## src/rtl/arb_pkg.sv

```systemverilog
// arb_pkg: shared definitions for the instruction/data memory arbiter.
//   arbStateT       - FSM state encoding (IDLE, SERVE_I, SERVE_D)
//   DEFAULT_TIMEOUT - default wait limit before an access is aborted
//   counterWidth()  - wait counter width: at least 4 bits, wide enough for the limit
package arb_pkg;

  typedef enum logic [1:0] {
    IDLE    = 2'b00,
    SERVE_I = 2'b01,
    SERVE_D = 2'b10
  } arbStateT;

  localparam int DEFAULT_TIMEOUT = 15;

  function automatic int counterWidth(input int limit);
    return (limit >= 16) ? $clog2(limit + 1) : 4;
  endfunction

endpackage

```

## src/rtl/wait_counter.sv

```systemverilog
// wait_counter: saturating wait-cycle counter with a terminal-count compare.
// Ports:
//   clk, reset  - clock and asynchronous active-high reset
//   clear       - synchronous clear (takes priority over enable)
//   enable      - count one wait cycle
//   reachLimit  - high when this enabled cycle brings the count up to LIMIT
module wait_counter #(
  parameter int WIDTH = 4,
  parameter int LIMIT = 15
) (
  input  logic clk,
  input  logic reset,
  input  logic clear,
  input  logic enable,
  output logic reachLimit
);

  localparam logic [WIDTH-1:0] LastCount = WIDTH'(LIMIT - 1);

  logic [WIDTH-1:0] count;

  // Count stops at all-ones instead of wrapping back to zero.
  always_ff @(posedge clk or posedge reset) begin
    if (reset) begin
      count <= '0;
    end else if (clear) begin
      count <= '0;
    end else if (enable && (count != '1)) begin
      count <= count + 1'b1;
    end
  end

  // Flag the cycle whose increment lands on LIMIT so the abort happens on that same edge.
  assign reachLimit = enable && (count == LastCount);

endmodule

```

## src/rtl/mem_arbiter.sv

```systemverilog
// mem_arbiter: arbitrates fetch and memory-stage requests onto one
// single-port unified memory.
// Ports:
//   clk, reset                  - clock, asynchronous active-high reset
//   IReq, IAddr                 - instruction read request
//   DReq, DWe, DAddr, DWData    - data access request
//   MemReq, MemWe, MemAddr,
//   MemWData, MemRData, MemReady - memory side handshake
//   IRData, IValid              - returned instruction and its one-cycle pulse
//   DRData, DValid              - returned load data / write-done pulse
//   StallF, StallM              - hold signals for fetch and memory stage
//   TimeoutErr                  - sticky flag: an access waited TIMEOUT cycles
// Config macro: ARB_ROUND_ROBIN_EN selects round-robin on simultaneous
// requests; otherwise data always wins.
module mem_arbiter
  import arb_pkg::*;
#(
  parameter int TIMEOUT = DEFAULT_TIMEOUT
) (
  input  logic        clk,
  input  logic        reset,
  input  logic        IReq,
  input  logic [31:0] IAddr,
  input  logic        DReq,
  input  logic        DWe,
  input  logic [31:0] DAddr,
  input  logic [31:0] DWData,
  output logic        MemReq,
  output logic        MemWe,
  output logic [31:0] MemAddr,
  output logic [31:0] MemWData,
  input  logic [31:0] MemRData,
  input  logic        MemReady,
  output logic [31:0] IRData,
  output logic        IValid,
  output logic [31:0] DRData,
  output logic        DValid,
  output logic        StallF,
  output logic        StallM,
  output logic        TimeoutErr
);

  localparam int countWidth = counterWidth(TIMEOUT);

  arbStateT state;
  arbStateT nextState;
  logic     pickData;
  logic     grant;
  logic     weReg;
  logic     waitEnable;
  logic     timeoutHit;

`ifdef ARB_ROUND_ROBIN_EN
  logic lastGrantData;

  // Remembers which port won the most recent grant; starts out as fetch.
  always_ff @(posedge clk or posedge reset) begin
    if (reset) begin
      lastGrantData <= 1'b0;
    end else if (grant) begin
      lastGrantData <= pickData;
    end
  end

  assign pickData = DReq && !(IReq && lastGrantData);
`else
  assign pickData = DReq;
`endif

  assign grant      = (state == IDLE) && (IReq || DReq);
  assign waitEnable = MemReq && !MemReady;

  wait_counter #(
    .WIDTH(countWidth),
    .LIMIT(TIMEOUT)
  ) waitCounter (
    .clk       (clk),
    .reset     (reset),
    .clear     (grant),
    .enable    (waitEnable),
    .reachLimit(timeoutHit)
  );

  always_ff @(posedge clk or posedge reset) begin
    if (reset) begin
      state <= IDLE;
    end else begin
      state <= nextState;
    end
  end

  always_comb begin
    nextState = state;
    case (state)
      IDLE: begin
        if (pickData) begin
          nextState = SERVE_D;
        end else if (IReq) begin
          nextState = SERVE_I;
        end
      end
      SERVE_I, SERVE_D: begin
        if (MemReady || timeoutHit) begin
          nextState = IDLE;
        end
      end
      default: nextState = IDLE;
    endcase
  end

  // The write strobe is gated by MemReq so a stale write flag never leaks out while idle.
  always_comb begin
    MemReq = (state != IDLE);
    MemWe  = MemReq && weReg;
  end

  // Request fields are captured at grant so memory sees stable values even
  // if the requester changes or drops its inputs mid-access.
  always_ff @(posedge clk or posedge reset) begin
    if (reset) begin
      MemAddr    <= '0;
      MemWData   <= '0;
      weReg      <= 1'b0;
      IRData     <= '0;
      DRData     <= '0;
      IValid     <= 1'b0;
      DValid     <= 1'b0;
      TimeoutErr <= 1'b0;
    end else begin
      IValid <= 1'b0;
      DValid <= 1'b0;
      if (grant) begin
        if (pickData) begin
          MemAddr  <= DAddr;
          MemWData <= DWData;
          weReg    <= DWe;
        end else begin
          MemAddr <= IAddr;
          weReg   <= 1'b0;
        end
      end
      if ((state == SERVE_I) && MemReady) begin
        IRData <= MemRData;
        IValid <= 1'b1;
      end
      if ((state == SERVE_D) && MemReady) begin
        DValid <= 1'b1;
        if (!weReg) begin
          DRData <= MemRData;
        end
      end
      if (timeoutHit) begin
        TimeoutErr <= 1'b1;
      end
    end
  end

  assign StallF = IReq && !IValid;
  assign StallM = DReq && !DValid;

endmodule

```

## config.mk

```make
export PLATFORM = ihp-sg13g2
export DESIGN_NAME = mem_arbiter
export DESIGN_NICKNAME = d
export VERILOG_FILES = /design/src/rtl/arb_pkg.sv /design/src/rtl/wait_counter.sv /design/src/rtl/mem_arbiter.sv
export SDC_FILE = /design/constraint.sdc
export NUM_CORES = 1
export LEC_CHECK = 0
export BUFFER_PORTS_ARGS = -buffer_cell sg13g2_buf_2
export CORE_UTILIZATION = 49
export DETAILED_ROUTE_END_ITERATION = 10
export PLACE_DENSITY = 0.85
export SLEW_MARGIN = 20
export SYNTH_ARGS = -nofsm -noshare
export SYNTH_HDL_FRONTEND = slang
export SYNTH_HIERARCHICAL = 1
export SYNTH_SLANG_ARGS = --single-unit
```

## constraint.sdc

```tcl
create_clock -name clk -period 3.5 [get_ports clk]
set_input_delay 0.175 -clock clk [delete_from_list [all_inputs] [get_ports clk]]
set_output_delay 0.175 -clock clk [all_outputs]
set_load 0.02 [all_outputs]
```

==> metrics.md, run 1 <==
| Metric | Value |
|---|---|
| Die height | `180.8 um` |
| Internal reg-to-reg setup slack | `1900 ps` |
| Antenna fix cells | `0` |
| Crit end category | `register` |
| Largest net degree at the start of global routing | `17` |
| Crit path cell chain | `nor2_2, nor2b_2, buf_1, buf_1, buf_1, mux2_1` |
| Average size of a mapped cell | `28.93 um^2` |
| Setup bufs post-CTS | `0` |
| DRC violations left | `0` |
| Worst Path Max Fanout | `8` |
| Fin. max-slew vios | `0` |
| Initial antenna violation count | `0` |
| Mapped Nets | `494` |
| Status | `finished, violations left` |
| N_taps | `0` |
| GRT overflow | `0` |
| Metal2 WL | `13640 um` |
| Hold Path End | `MemWData[3]` |
| RSZ-0062 raised after global routing | `no` |
| Clock slew at reported path FFs | `20 ps` |
| Yosys top cell area share | `0.6490` |
| Total negative slack | `0 ps` |
| Failing checks | `max-fanout violations` |
| R2r worst-path depth | `6` |
| Clock Latency Late Sink | `360 ps` |
| PortBufs | `268` |
| Sequential area share after synthesis | `0.6490` |
| Slew @ Worst Pin | `426.3 ps` |
| GRT Util Overall | `0.09949` |
| Antenna-violating nets left | `0` |
| Row Count | `38` |
| Crit path DAT | `1840 ps` |
| DP Area | `12820 um^2` |
| TritonCTS clock tree | `done` |
| Worst r2r dst | `MemAddr[10]` |
| Final estimated routing congestion in global placement | `0.6103` |
| Placed Cells | `655` |
| Post-cts gate resize count | `0` |
| Cell Pwr Density | `456.2 nW/um^2` |
| Final nets | `883` |
| Part of the cycle the worst path needs | `0.4559` |
| Die W | `180.8 um` |
| Top delay family on crit path | `buffers and inverters` |
| Post-DR wirelength/cell | `32.79 um` |
| Crit path max-delay cell type | `dfrbpq_1` |
| Total number of vias | `4275` |
| Largest stage delay, worst path | `240 ps` |
| Leading area contributor after synthesis | `dfrbpq_1` |
| Wire length on Metal3 | `10830 um` |
| Core ar. | `20890 um^2` |
| Hpwl dp | `18790 um` |
| First-pass GRT wire length | `36630 um` |
| Worst path buffer plus inverter count | `3` |
| Syn Inst Count | `360` |
| TritonCTS Sinks | `138` |
| Most frequent cells in the layout | `buf_2, mux2_1, dfrbpq_1` |
| Depth of the worst hold-timing path | `2` |
| Hold WC Path Type | `in2reg` |
| Initial core utilization | `0.4986` |
| Number of fill cells | `818` |
| Yosys cell types | `26` |
| DR iter-0 viols | `194` |
| Pins over their fanout limit | `1` |
| Most common cell after layout, fill and taps aside | `buf_2` |
| Crit-path most repeated cell | `buf_1` |
| H-tree depth | `5` |
| Crit Path Category | `reg2reg` |
| Drt total wl | `24820 um` |
| Layout area overhead | `44.80%` |
| TritonRoute pass-1 iters | `4` |
| Synth area leaders | `dfrbpq_1, mux2_1, buf_16, buf_8, nor2_1` |
| Fin crit period | `1596 ps` |
| Maxcap violations | `0` |
| Final setup fails | `0` |
| I/O Pins | `269` |
| Metal4 WL | `349 um` |
| Die ar. | `32690 um^2` |
| Worst Skew | `6.921 ps` |
| Final hold violation count | `0` |
| Vias/cell | `5.647` |
| Max Clk Rate | `626.7 MHz` |
| Worst r2r src | `state[0]` |
| Number of global-route vias before repair | `4708` |
| Clk root buf | `buf_8` |
| IR drop worst, VDD | `3.421 mV` |
| Post-Layout Cell Count | `757` |
| Yosys warnings | `4` |
| Startpoint types | `register` |
| Synthesized area | `10420 um^2` |
| Launch point of the worst hold path | `DWData[3]` |
| Leak | `0.5193 uW` |
| Layout cell share with drive strength beyond 1 | `0.4280` |
| Design area | `15080 um^2` |
| CP required | `3740 ps` |
| Yosys reg bits | `138` |
| CTS Buf Count | `49` |
| Clk buf depth | `3` |
| Slew margin rel. | `0.8300` |
-- layer usage --
metal	share of wire	GRT usage	up-vias
Metal1	-	-	2183
Metal2	0.55	0.2545	2043
Metal3	0.44	0.1540	49
Metal4	0.014	0.001094	0
Metal5	0	0	-
-- report_power, final --
group / total [uW] / switching, uW / internal, uW
logic: 1650 / 833 / 816
clock network: 1930 / 570 / 1360
registers: 3300 / 253 / 3050
total: 6880 / 1660 / 5220
-- worst max-delay path by stage --
stage | startpoint | to | cells after the start
3_3_place_gp | reset | MemAddr[26] | 7
2_1_floorplan | reset | DRData[0] | 1
3_5_place_dp | state[0] | MemAddr[10] | 6
5_1_grt | state[0] | MemAddr[8] | 6
6_report | state[0] | MemAddr[10] | 6
4_1_cts | state[0] | MemAddr[10] | 6
-- cells in the mapped netlist --
cell and n:
buf_2 7, nand3_1 3, nor3_2 1, a22oi_1 1, mux2_2 2, nor2_1 9, nand2_1 1, nand3b_1 1
nor2b_2 1, and3_1 1, nor2b_1 4, inv_1 7, nor2_2 1, nand4_1 1, nor3_1 3, and4_1 1
dfrbpq_1 138, nand2b_1 1, mux2_1 159, buf_8 4, or2_1 1, nand2_2 2, o21ai_1 1, buf_16 3
a21oi_1 3, buf_4 4
-- kinds of logic (layout without fill, tap and decap cells) --
group           count (synthesis)  count (layout)  share of synthesized area
compound gates                  5               5                   0.004525
buf+inv                        25             422                    0.03745
flops                         138             138                     0.6490
mux                           161             161                     0.2808
simple gates                   31              31                    0.02822
-- sequential cells by signal, indices dropped and copies added, names as in the netlist --
register / flops
DRData: 32
DValid: 1
IRData: 32
IValid: 1
MemAddr: 32
MemWData: 32
TimeoutErr: 1
state: 2
waitCounter/count: 4
weReg: 1
-- timing repair --
item                       4_1_cts  5_1_grt
hold endpoints to repair        34       12
setup endpoints to repair        0        0
hold buffers                    31       12
-- area by class of cell --
type / count / area, um^2 / area share
Clock buffer: 49 / 1504 / 0.09972
Clock inverter: 10 / 54.43 / 0.003609
Inverter: 7 / 38.10 / 0.002526
Multi-Input combinational cell: 197 / 3266 / 0.2165
Sequential cell: 138 / 6760 / 0.4482
Timing Repair Buffer: 356 / 3460 / 0.2294
-- metrics by stage --
step	hold WS, ps	util	power [uW]	worst slack [ps]
3_5_place_dp	309.1	0.6138	4927	1909
5_1_grt	0.5921	0.7220	7133	1800
3_3_place_gp	301.7	0.6138	4879	1985
4_1_cts	0.1087	0.7126	6898	1913
2_1_floorplan	266.3	-	4232	828.0
6_report	11.98	0.7220	6881	1904
Note: power is estimated with default switching activity, not from simulation.
==> run 2, diff against run 1 <==
--- a/config.mk
+++ b/config.mk
@@ -5,10 +5,11 @@
 export SDC_FILE = /design/constraint.sdc
 export NUM_CORES = 1
 export LEC_CHECK = 0
+export ABC_AREA = 1
 export BUFFER_PORTS_ARGS = -buffer_cell sg13g2_buf_2
-export CORE_UTILIZATION = 49
+export CORE_UTILIZATION = 44
 export DETAILED_ROUTE_END_ITERATION = 10
-export PLACE_DENSITY = 0.85
+export PLACE_DENSITY = 0.81
 export SLEW_MARGIN = 20
 export SYNTH_ARGS = -nofsm -noshare
 export SYNTH_HDL_FRONTEND = slang
==> constraint.sdc (replaced) <==
create_clock -name clk -period 1.3 [get_ports clk]
set_input_delay 0.065 -clock clk [delete_from_list [all_inputs] [get_ports clk]]
set_output_delay 0.065 -clock clk [all_outputs]
set_load 0.02 [all_outputs]
==> run 2 against run 1 <==
Against the previous run:
- the run still ends with max-fanout violations unresolved
- flip-flop and latch count is the same
- wire length grew 25%
- clock power grew to 2.7 times the previous value
- critical endpoint is now MemAddr[2]
- largest cell class unchanged
- register-to-register slack lost 1800 ps
- critical path type unchanged
- cell area grew 12%
==> metrics.md, run 2 <==
| Metric | Value |
|---|---|
| Status | `finished, violations left` |
| Failing checks | `max-fanout violations` |
| Yosys cell types | `24 (-7.7%)` |
| Slew margin rel. | `0.9066 (+0.07668)` |
| Synth area leaders | `dfrbpq_1, o21ai_1, nand2_1, mux2_1, nand2b_1` |
| IR drop worst, VDD | `14.38 mV (+320%)` |
| TritonCTS Sinks | `138 (unchanged)` |
| Clock slew at reported path FFs | `30 ps (about the same)` |
| Final setup fails | `0 (unchanged)` |
| Pins over their fanout limit | `1 (unchanged)` |
| Yosys warnings | `4 (unchanged)` |
| Initial antenna violation count | `0 (unchanged)` |
| TritonRoute pass-1 iters | `4 (unchanged)` |
| Final hold violation count | `0 (unchanged)` |
| Most common cell in the netlist | `dfrbpq_1` |
| Crit path DAT | `1420 ps (-420 ps)` |
| Slew @ Worst Pin | `234.1 ps (-192.3 ps)` |
| Hold WC Path Type | `in2async` |
| CTS Buf Count | `49 (unchanged)` |
| Hpwl dp | `20200 um (+7.5%)` |
| Initial core utilization | `0.4560 (-0.04259)` |
| First-pass GRT wire length | `45880 um (+25%)` |
| Hold slack | `29.20 ps (+17.22 ps)` |
| Mapped Nets | `682 (+38%)` |
| Worst Path Max Fanout | `8 (unchanged)` |
| TritonCTS clock tree | `done` |
| Maxcap violations | `0 (unchanged)` |
| GRT overflow | `0 (unchanged)` |
| Metal4 WL | `1257 um (+260%)` |
| Ys flop type | `dfrbpq_1` |
| Startpoint types | `register` |
| Top delay family on crit path | `buffers and inverters` |
| Syn Inst Count | `548 (+52%)` |
| Leading area contributor after synthesis | `dfrbpq_1` |
| Layout area overhead | `57.89%` |
| Largest stage delay, worst path | `230 ps (about the same)` |
| PortBufs | `268 (unchanged)` |
| Max Clk Rate | `839.8 MHz (+34%)` |
| Drt total wl | `31150 um (+25%)` |
| Part of the cycle the worst path needs | `0.9159 (+0.4600)` |
| RSZ-0062 raised after global routing | `no` |
| Largest net degree at the start of global routing | `17 (unchanged)` |
| Final nets | `1180 (+34%)` |
| CP required | `1530 ps (-2210 ps)` |
| Vias/cell | `5.618 (-0.52%)` |
| H-tree depth | `5 (unchanged)` |
| Setup bufs post-CTS | `0 (unchanged)` |
| Die height | `191.1 um (+5.7%)` |
| Crit Path Category | `reg2reg` |
| Wire length on Metal3 | `13200 um (+22%)` |
| N_taps | `0 (unchanged)` |
| GRT Util Overall | `0.1124 (+0.01289)` |
| Clk buf depth | `3 (unchanged)` |
| Clk root buf | `buf_8` |
| Fin crit period | `1191 ps (-404.9 ps)` |
| Place WS | `155.0 ps (-1754 ps)` |
| Crit path cell chain | `nor2_2, o21ai_1, buf_8, buf_1, buf_1, o21ai_1` |
| Number of global-route vias before repair | `5994 (+27%)` |
| Row Count | `40 (+5.3%)` |
| Yosys top cell area share | `0.6305 (-0.01856)` |
| Metal2 WL | `16690 um (+22%)` |
| Number of fill cells | `940 (+15%)` |
| Cell Pwr Density | `1162 nW/um^2 (+150%)` |
| Post-Route Utilization | `0.7200 (-0.002006)` |
| Clock Latency Late Sink | `370 ps (about the same)` |
| Sequential area share after synthesis | `0.6305 (-0.01856)` |
| DRC violations left | `0 (unchanged)` |
| I/O Pins | `269 (unchanged)` |
| Fin. max-slew vios | `0 (unchanged)` |
| Worst Skew | `11.02 ps (+4.098 ps)` |
| Layout cell share with drive strength beyond 1 | `0.3226 (-0.1054)` |
| Average size of a mapped cell | `19.57 um^2 (-32%)` |
| Antenna-violating nets left | `0 (unchanged)` |
| Die ar. | `36520 um^2 (+12%)` |
| Synthesized area | `10720 um^2 (+2.9%)` |
| Most common cell after layout, fill and taps aside | `buf_2` |
| Crit path max-delay cell type | `dfrbpq_1` |
| Die W | `191.1 um (+5.7%)` |
| Most frequent cells after synthesis | `dfrbpq_1, o21ai_1, nand2_1` |
| Final estimated routing congestion in global placement | `0.6009 (-1.5%)` |
| Post-DR wirelength/cell | `29.56 um (-9.9%)` |
| Most frequent cells in the layout | `buf_2, dfrbpq_1, dlygate4sd3_1` |
| Design area | `16930 um^2 (+12%)` |
| Worst setup margin | `109.3 ps (-1795 ps)` |
| Antenna fix cells | `0 (unchanged)` |
| Total number of vias | `5921 (+39%)` |
| Crit end category | `register` |
| DP Area | `13220 um^2 (+3.1%)` |
| Yosys reg bits | `138 (unchanged)` |
| Leak | `0.5997 uW (+15%)` |
| Worst path buffer plus inverter count | `3 (unchanged)` |
| Core ar. | `23510 um^2 (+13%)` |
| Total negative slack | `0 ps (unchanged)` |
| DR iter-0 viols | `350 (+80%)` |
run 2: changes by cell type after synthesis, moves of 8 or more:
cell,change
o21ai_1,+130
nand2b_1,+31
mux2_1,-127
inv_1,+36
buf_4,+8
nand2_1,+104
run 2: what timing repair did:
action                                  4_1_cts  5_1_grt
hold buffers                                132        0
gates resized for setup                       0        0
endpoints found under the setup margin        0        1
endpoints found under the hold margin       131        0
run 2: worst paths after layout:
check                            start              endpoint  cells after the start  slack (ps)
min in group clk                  DReq              state[0]                      4          30
setup / recovery              state[0]            MemAddr[2]                      6         110
hold reg to reg            MemAddr[28]           MemAddr[28]                      2         290
hold / removal                   reset  waitCounter/count[2]                      2          30
setup reg to reg              state[0]            MemAddr[2]                      6         110
max in group asynchronous        reset             DRData[2]                      4         840
run 2: per-stage QoR:
stage | std cells | power, uW
6_report | 1054 | 19670
4_1_cts | 1054 | 19570
2_1_floorplan | 548 | 12110
5_1_grt | 1054 | 20410
3_5_place_dp | 863 | 14070
3_3_place_gp | 861 | 13910
run 2: final cells by class:
type	count	area, um^2	area share
repair buffers	482	5245	0.3098
multi-input cells	330	3112	0.1838
clock buffers	49	1504	0.08884
inverters	45	254.0	0.01500
flip-flops and latches	138	6760	0.3993
clock inverters	10	54.43	0.003215
run 2: cell families after synthesis:
| family | after synthesis | synth area share |
|---|---|---|
| compound gates | 134 | 0.1134 |
| xor+xnor | 2 | 0.002707 |
| buf+inv | 80 | 0.07936 |
| flops | 138 | 0.6305 |
| mux | 32 | 0.05415 |
| simple gates | 162 | 0.1200 |
run 2: layer usage:
layer,vias to the layer above,track usage,share of wire
Metal1,2913,-,-
Metal2,2794,0.2905,0.54
Metal3,214,0.1702,0.42
Metal4,0,0.001955,0.040
Metal5,-,0,0
run 2: power breakdown:
group	total (uW)	switching, uW	internal (uW)
clock network	5180	1520	3660
logic	5290	3020	2270
registers	9190	757	8430
total	19700	5300	14400
run 2: worst register-to-register path, stage delays in order, from the launching register on:
cell and delay (ps):
dfrbpq_1 230, nor2_2 180, o21ai_1 170, buf_8 130, buf_1 90, buf_1 140
o21ai_1 120
==> run 3, diff against run 2 <==
--- a/config.mk
+++ b/config.mk
@@ -7,9 +7,9 @@
 export LEC_CHECK = 0
 export ABC_AREA = 1
 export BUFFER_PORTS_ARGS = -buffer_cell sg13g2_buf_2
-export CORE_UTILIZATION = 44
+export CORE_UTILIZATION = 49
 export DETAILED_ROUTE_END_ITERATION = 10
-export PLACE_DENSITY = 0.81
+export PLACE_DENSITY = 0.85
 export SLEW_MARGIN = 20
 export SYNTH_ARGS = -nofsm -noshare
 export SYNTH_HDL_FRONTEND = slang
==> constraint.sdc (replaced) <==
create_clock -name clk -period 1.35 [get_ports clk]
set_input_delay 0.0675 -clock clk [delete_from_list [all_inputs] [get_ports clk]]
set_output_delay 0.0675 -clock clk [all_outputs]
set_load 0.02 [all_outputs]
==> run 3 against run 2 <==
Against the previous run:
- clock power fell by 3%
- wire length rose by 5.7%
- clock skew fell by 5.4 ps
- the flow still finishes with violations (max-fanout violations)
- sequential power fell by 3.4%
- combinational power fell by 2%
- largest power group unchanged
- register-to-register slack improved by 80 ps
==> metrics.md, run 3 (same netlist as run 2, synthesis figures left out) <==
| Metric | Value |
|---|---|
| Internal reg-to-reg setup slack | `190 ps (+80 ps)` |
| Failing checks | `max-fanout violations` |
| Clk root buf | `buf_8` |
| Maxcap violations | `0 (unchanged)` |
| Post-Route Utilization | `0.7980 (+0.07798)` |
| Final estimated routing congestion in global placement | `0.5870 (-2.3%)` |
| Final setup fails | `0 (unchanged)` |
| GRT Util Overall | `0.1294 (+0.01705)` |
| Layout area overhead | `57.51%` |
| Initial core utilization | `0.5066 (+0.05058)` |
| Hpwl dp | `19830 um (-1.8%)` |
| Vias/cell | `5.733 (+2.1%)` |
| Leak | `0.4645 uW (-23%)` |
| Hold WC Path Type | `in2reg` |
| Core ar. | `21170 um^2 (-10%)` |
| Wire length on Metal3 | `12980 um (-1.6%)` |
| Crit end category | `register` |
| Top layer used by detailed routing | `Metal4` |
| Crit path cell chain | `dlygate4sd3_1, buf_2, inv_2, buf_4, buf_2, nand2b_1, o21ai_1, dlygate4sd3_1, o21ai_1` |
| Sw frac | `0.2766 (+0.007338)` |
| Metal2 WL | `18150 um (+8.7%)` |
| Crit path from | `DReq` |
| IR drop worst, VDD | `25.11 mV (+75%)` |
| Most frequent cells in the layout | `buf_2, dfrbpq_1, o21ai_1` |
| TritonRoute pass-1 iters | `5 (+1)` |
| RSZ-0062 raised after global routing | `yes` |
| Total number of vias | `6031 (+1.9%)` |
| Comb power frac | `0.272 (+0.003)` |
| Crit Path Category | `in2reg` |
| Pins over their fanout limit | `1 (unchanged)` |
| Slew @ Worst Pin | `316.3 ps (+82.27 ps)` |
| Fin crit period | `1330 ps` |
| CTS Buf Count | `49 (unchanged)` |
| DR iter-0 viols | `480 (+37%)` |
| Antenna-violating nets left | `0 (unchanged)` |
| DP Area | `13190 um^2 (-0.21%)` |
| Startpoint types | `input pin` |
| Crit path max-delay cell type | `dlygate4sd3_1` |
| NetSw | `5287 uW (-0.15%)` |
| GRT overflow | `0 (unchanged)` |
| N_taps | `0 (unchanged)` |
| Number of fill cells | `706 (-25%)` |
| Die ar. | `33460 um^2 (-8.4%)` |
| Max Clk Rate | `751.9 MHz` |
| Metal4 WL | `1774 um (+41%)` |
| Die W | `182.9 um (-4.3%)` |
| Drt total wl | `32910 um (+5.7%)` |
| Area of the multi-input gates | `3112 um^2 (unchanged)` |
| Crit path DAT | `1560 ps (+140 ps)` |
| Row Count | `38 (-5.0%)` |
| Cell Pwr Density | `1132 nW/um^2 (-2.6%)` |
| Clk buf depth | `3 (unchanged)` |
| Initial antenna violation count | `0 (unchanged)` |
| Total negative slack | `0 ps (unchanged)` |
| PortBufs | `268 (unchanged)` |
| I/O Pins | `269 (unchanged)` |
| Largest stage delay, worst path | `420 ps (+190 ps)` |
| Part of the cycle the worst path needs | `0.9852` |
| Die height | `182.9 um (-4.3%)` |
| Slew margin rel. | `0.8738 (-0.03281)` |
| Fin. max-slew vios | `0 (unchanged)` |
| H-tree depth | `5 (unchanged)` |
| Final nets | `1178 (-0.17%)` |
| Worst r2r src | `state[0]` |
| Most common cell after layout, fill and taps aside | `buf_2` |
| Antenna fix cells | `0 (unchanged)` |
| Worst Skew | `5.638 ps (-5.380 ps)` |
| Final hold violation count | `0 (unchanged)` |
| Layout cell share with drive strength beyond 1 | `0.3241 (+0.001564)` |
| DRC violations left | `0 (unchanged)` |
| Setup bufs post-CTS | `0 (unchanged)` |
| Largest net degree at the start of global routing | `17 (unchanged)` |
| Clock Latency Late Sink | `360 ps (about the same)` |
| Seq. cell area | `6760 um^2 (unchanged)` |
| First-pass GRT wire length | `48080 um (+4.8%)` |
| Status | `finished, violations left` |
| Cell-internal power | `13830 uW (-3.8%)` |
| Register share of total power | `0.464 (-0.003)` |
| Design area | `16890 um^2 (-0.24%)` |
| Clock slew at reported path FFs | `30 ps (about the same)` |
| TritonCTS Sinks | `138 (unchanged)` |
| Number of global-route vias before repair | `5977 (-0.28%)` |
| Worst Path Max Fanout | `8 (unchanged)` |
| CP required | `1580 ps (+50 ps)` |
| TritonCTS clock tree | `done` |
| Clock group share of total power | `0.264 (about the same)` |
| Hold slack | `41.74 ps (+12.55 ps)` |
| Launch point of the worst hold path | `IAddr[21]` |
| Post-DR wirelength/cell | `31.29 um (+5.9%)` |
[run 3: cell count changes in the layout (fill, tap and decap cells not counted)]
| cell | delta |
|---|---|
| buf_1 | -1 |
| buf_2 | +1 |
| buf_4 | +1 |
| buf_8 | -1 |
| dlygate4sd3_1 | -2 |
[run 3: worst max-delay path, delay by kind of cell]
kind	cells	cell delay, ps
buf+inv	6	1290
compound gates	2	130
simple gates	1	80
[run 3: path summary, 6_finish.rpt]
kind | endpoint | depth (start not counted)
setup reg to reg | MemAddr[13] | 5
hold / removal | MemAddr[21] | 4
hold reg to reg | DRData[0] | 2
max in group asynchronous | DRData[24] | 5
min in group asynchronous | MemAddr[29] | 3
setup / recovery | MemAddr[18] | 9
[run 3: timing repair]
action	CTS	global route
resized for setup	0	7
endpoints found under the hold margin	137	0
hold buffers	130	0
setup endpoints to repair	0	19
[run 3: final cells by class]
cell class                 instances  share of cell area
clock inverter                    10            0.003223
inverter                          45             0.01504
clock buffer                      49             0.08905
multi-input combinational        330              0.1842
timing repair buffer             480              0.3082
sequential                       138              0.4003
[run 3: through the flow]
| stage | instances | setup slack [ps] | total power, uW |
|---|---|---|---|
| final | 1052 | 20.04 | 19120 |
| after floorplan | 548 | 371.0 | 11660 |
| after detailed placement | 863 | 249.8 | 13540 |
| after global placement | 863 | 315.1 | 13360 |
| after CTS | 1052 | 20.50 | 18820 |
| after global routing | 1052 | -4.463 | 19820 |
[run 3: routing by layer]
metal	vias up	track usage
Metal1	2902	-
Metal2	2834	0.3512
Metal3	295	0.1788
Metal4	0	0.008733
Metal5	-	0
[run 3: power groups by stage]
stage	registers [uW]	logic, uW	clock network (uW)
global placement	8780	4580	0
detailed placement	8820	4720	0
CTS	8810	4990	5020
floorplan	9690	1980	0
finish	8880	5190	5040
global route	9000	5560	5260
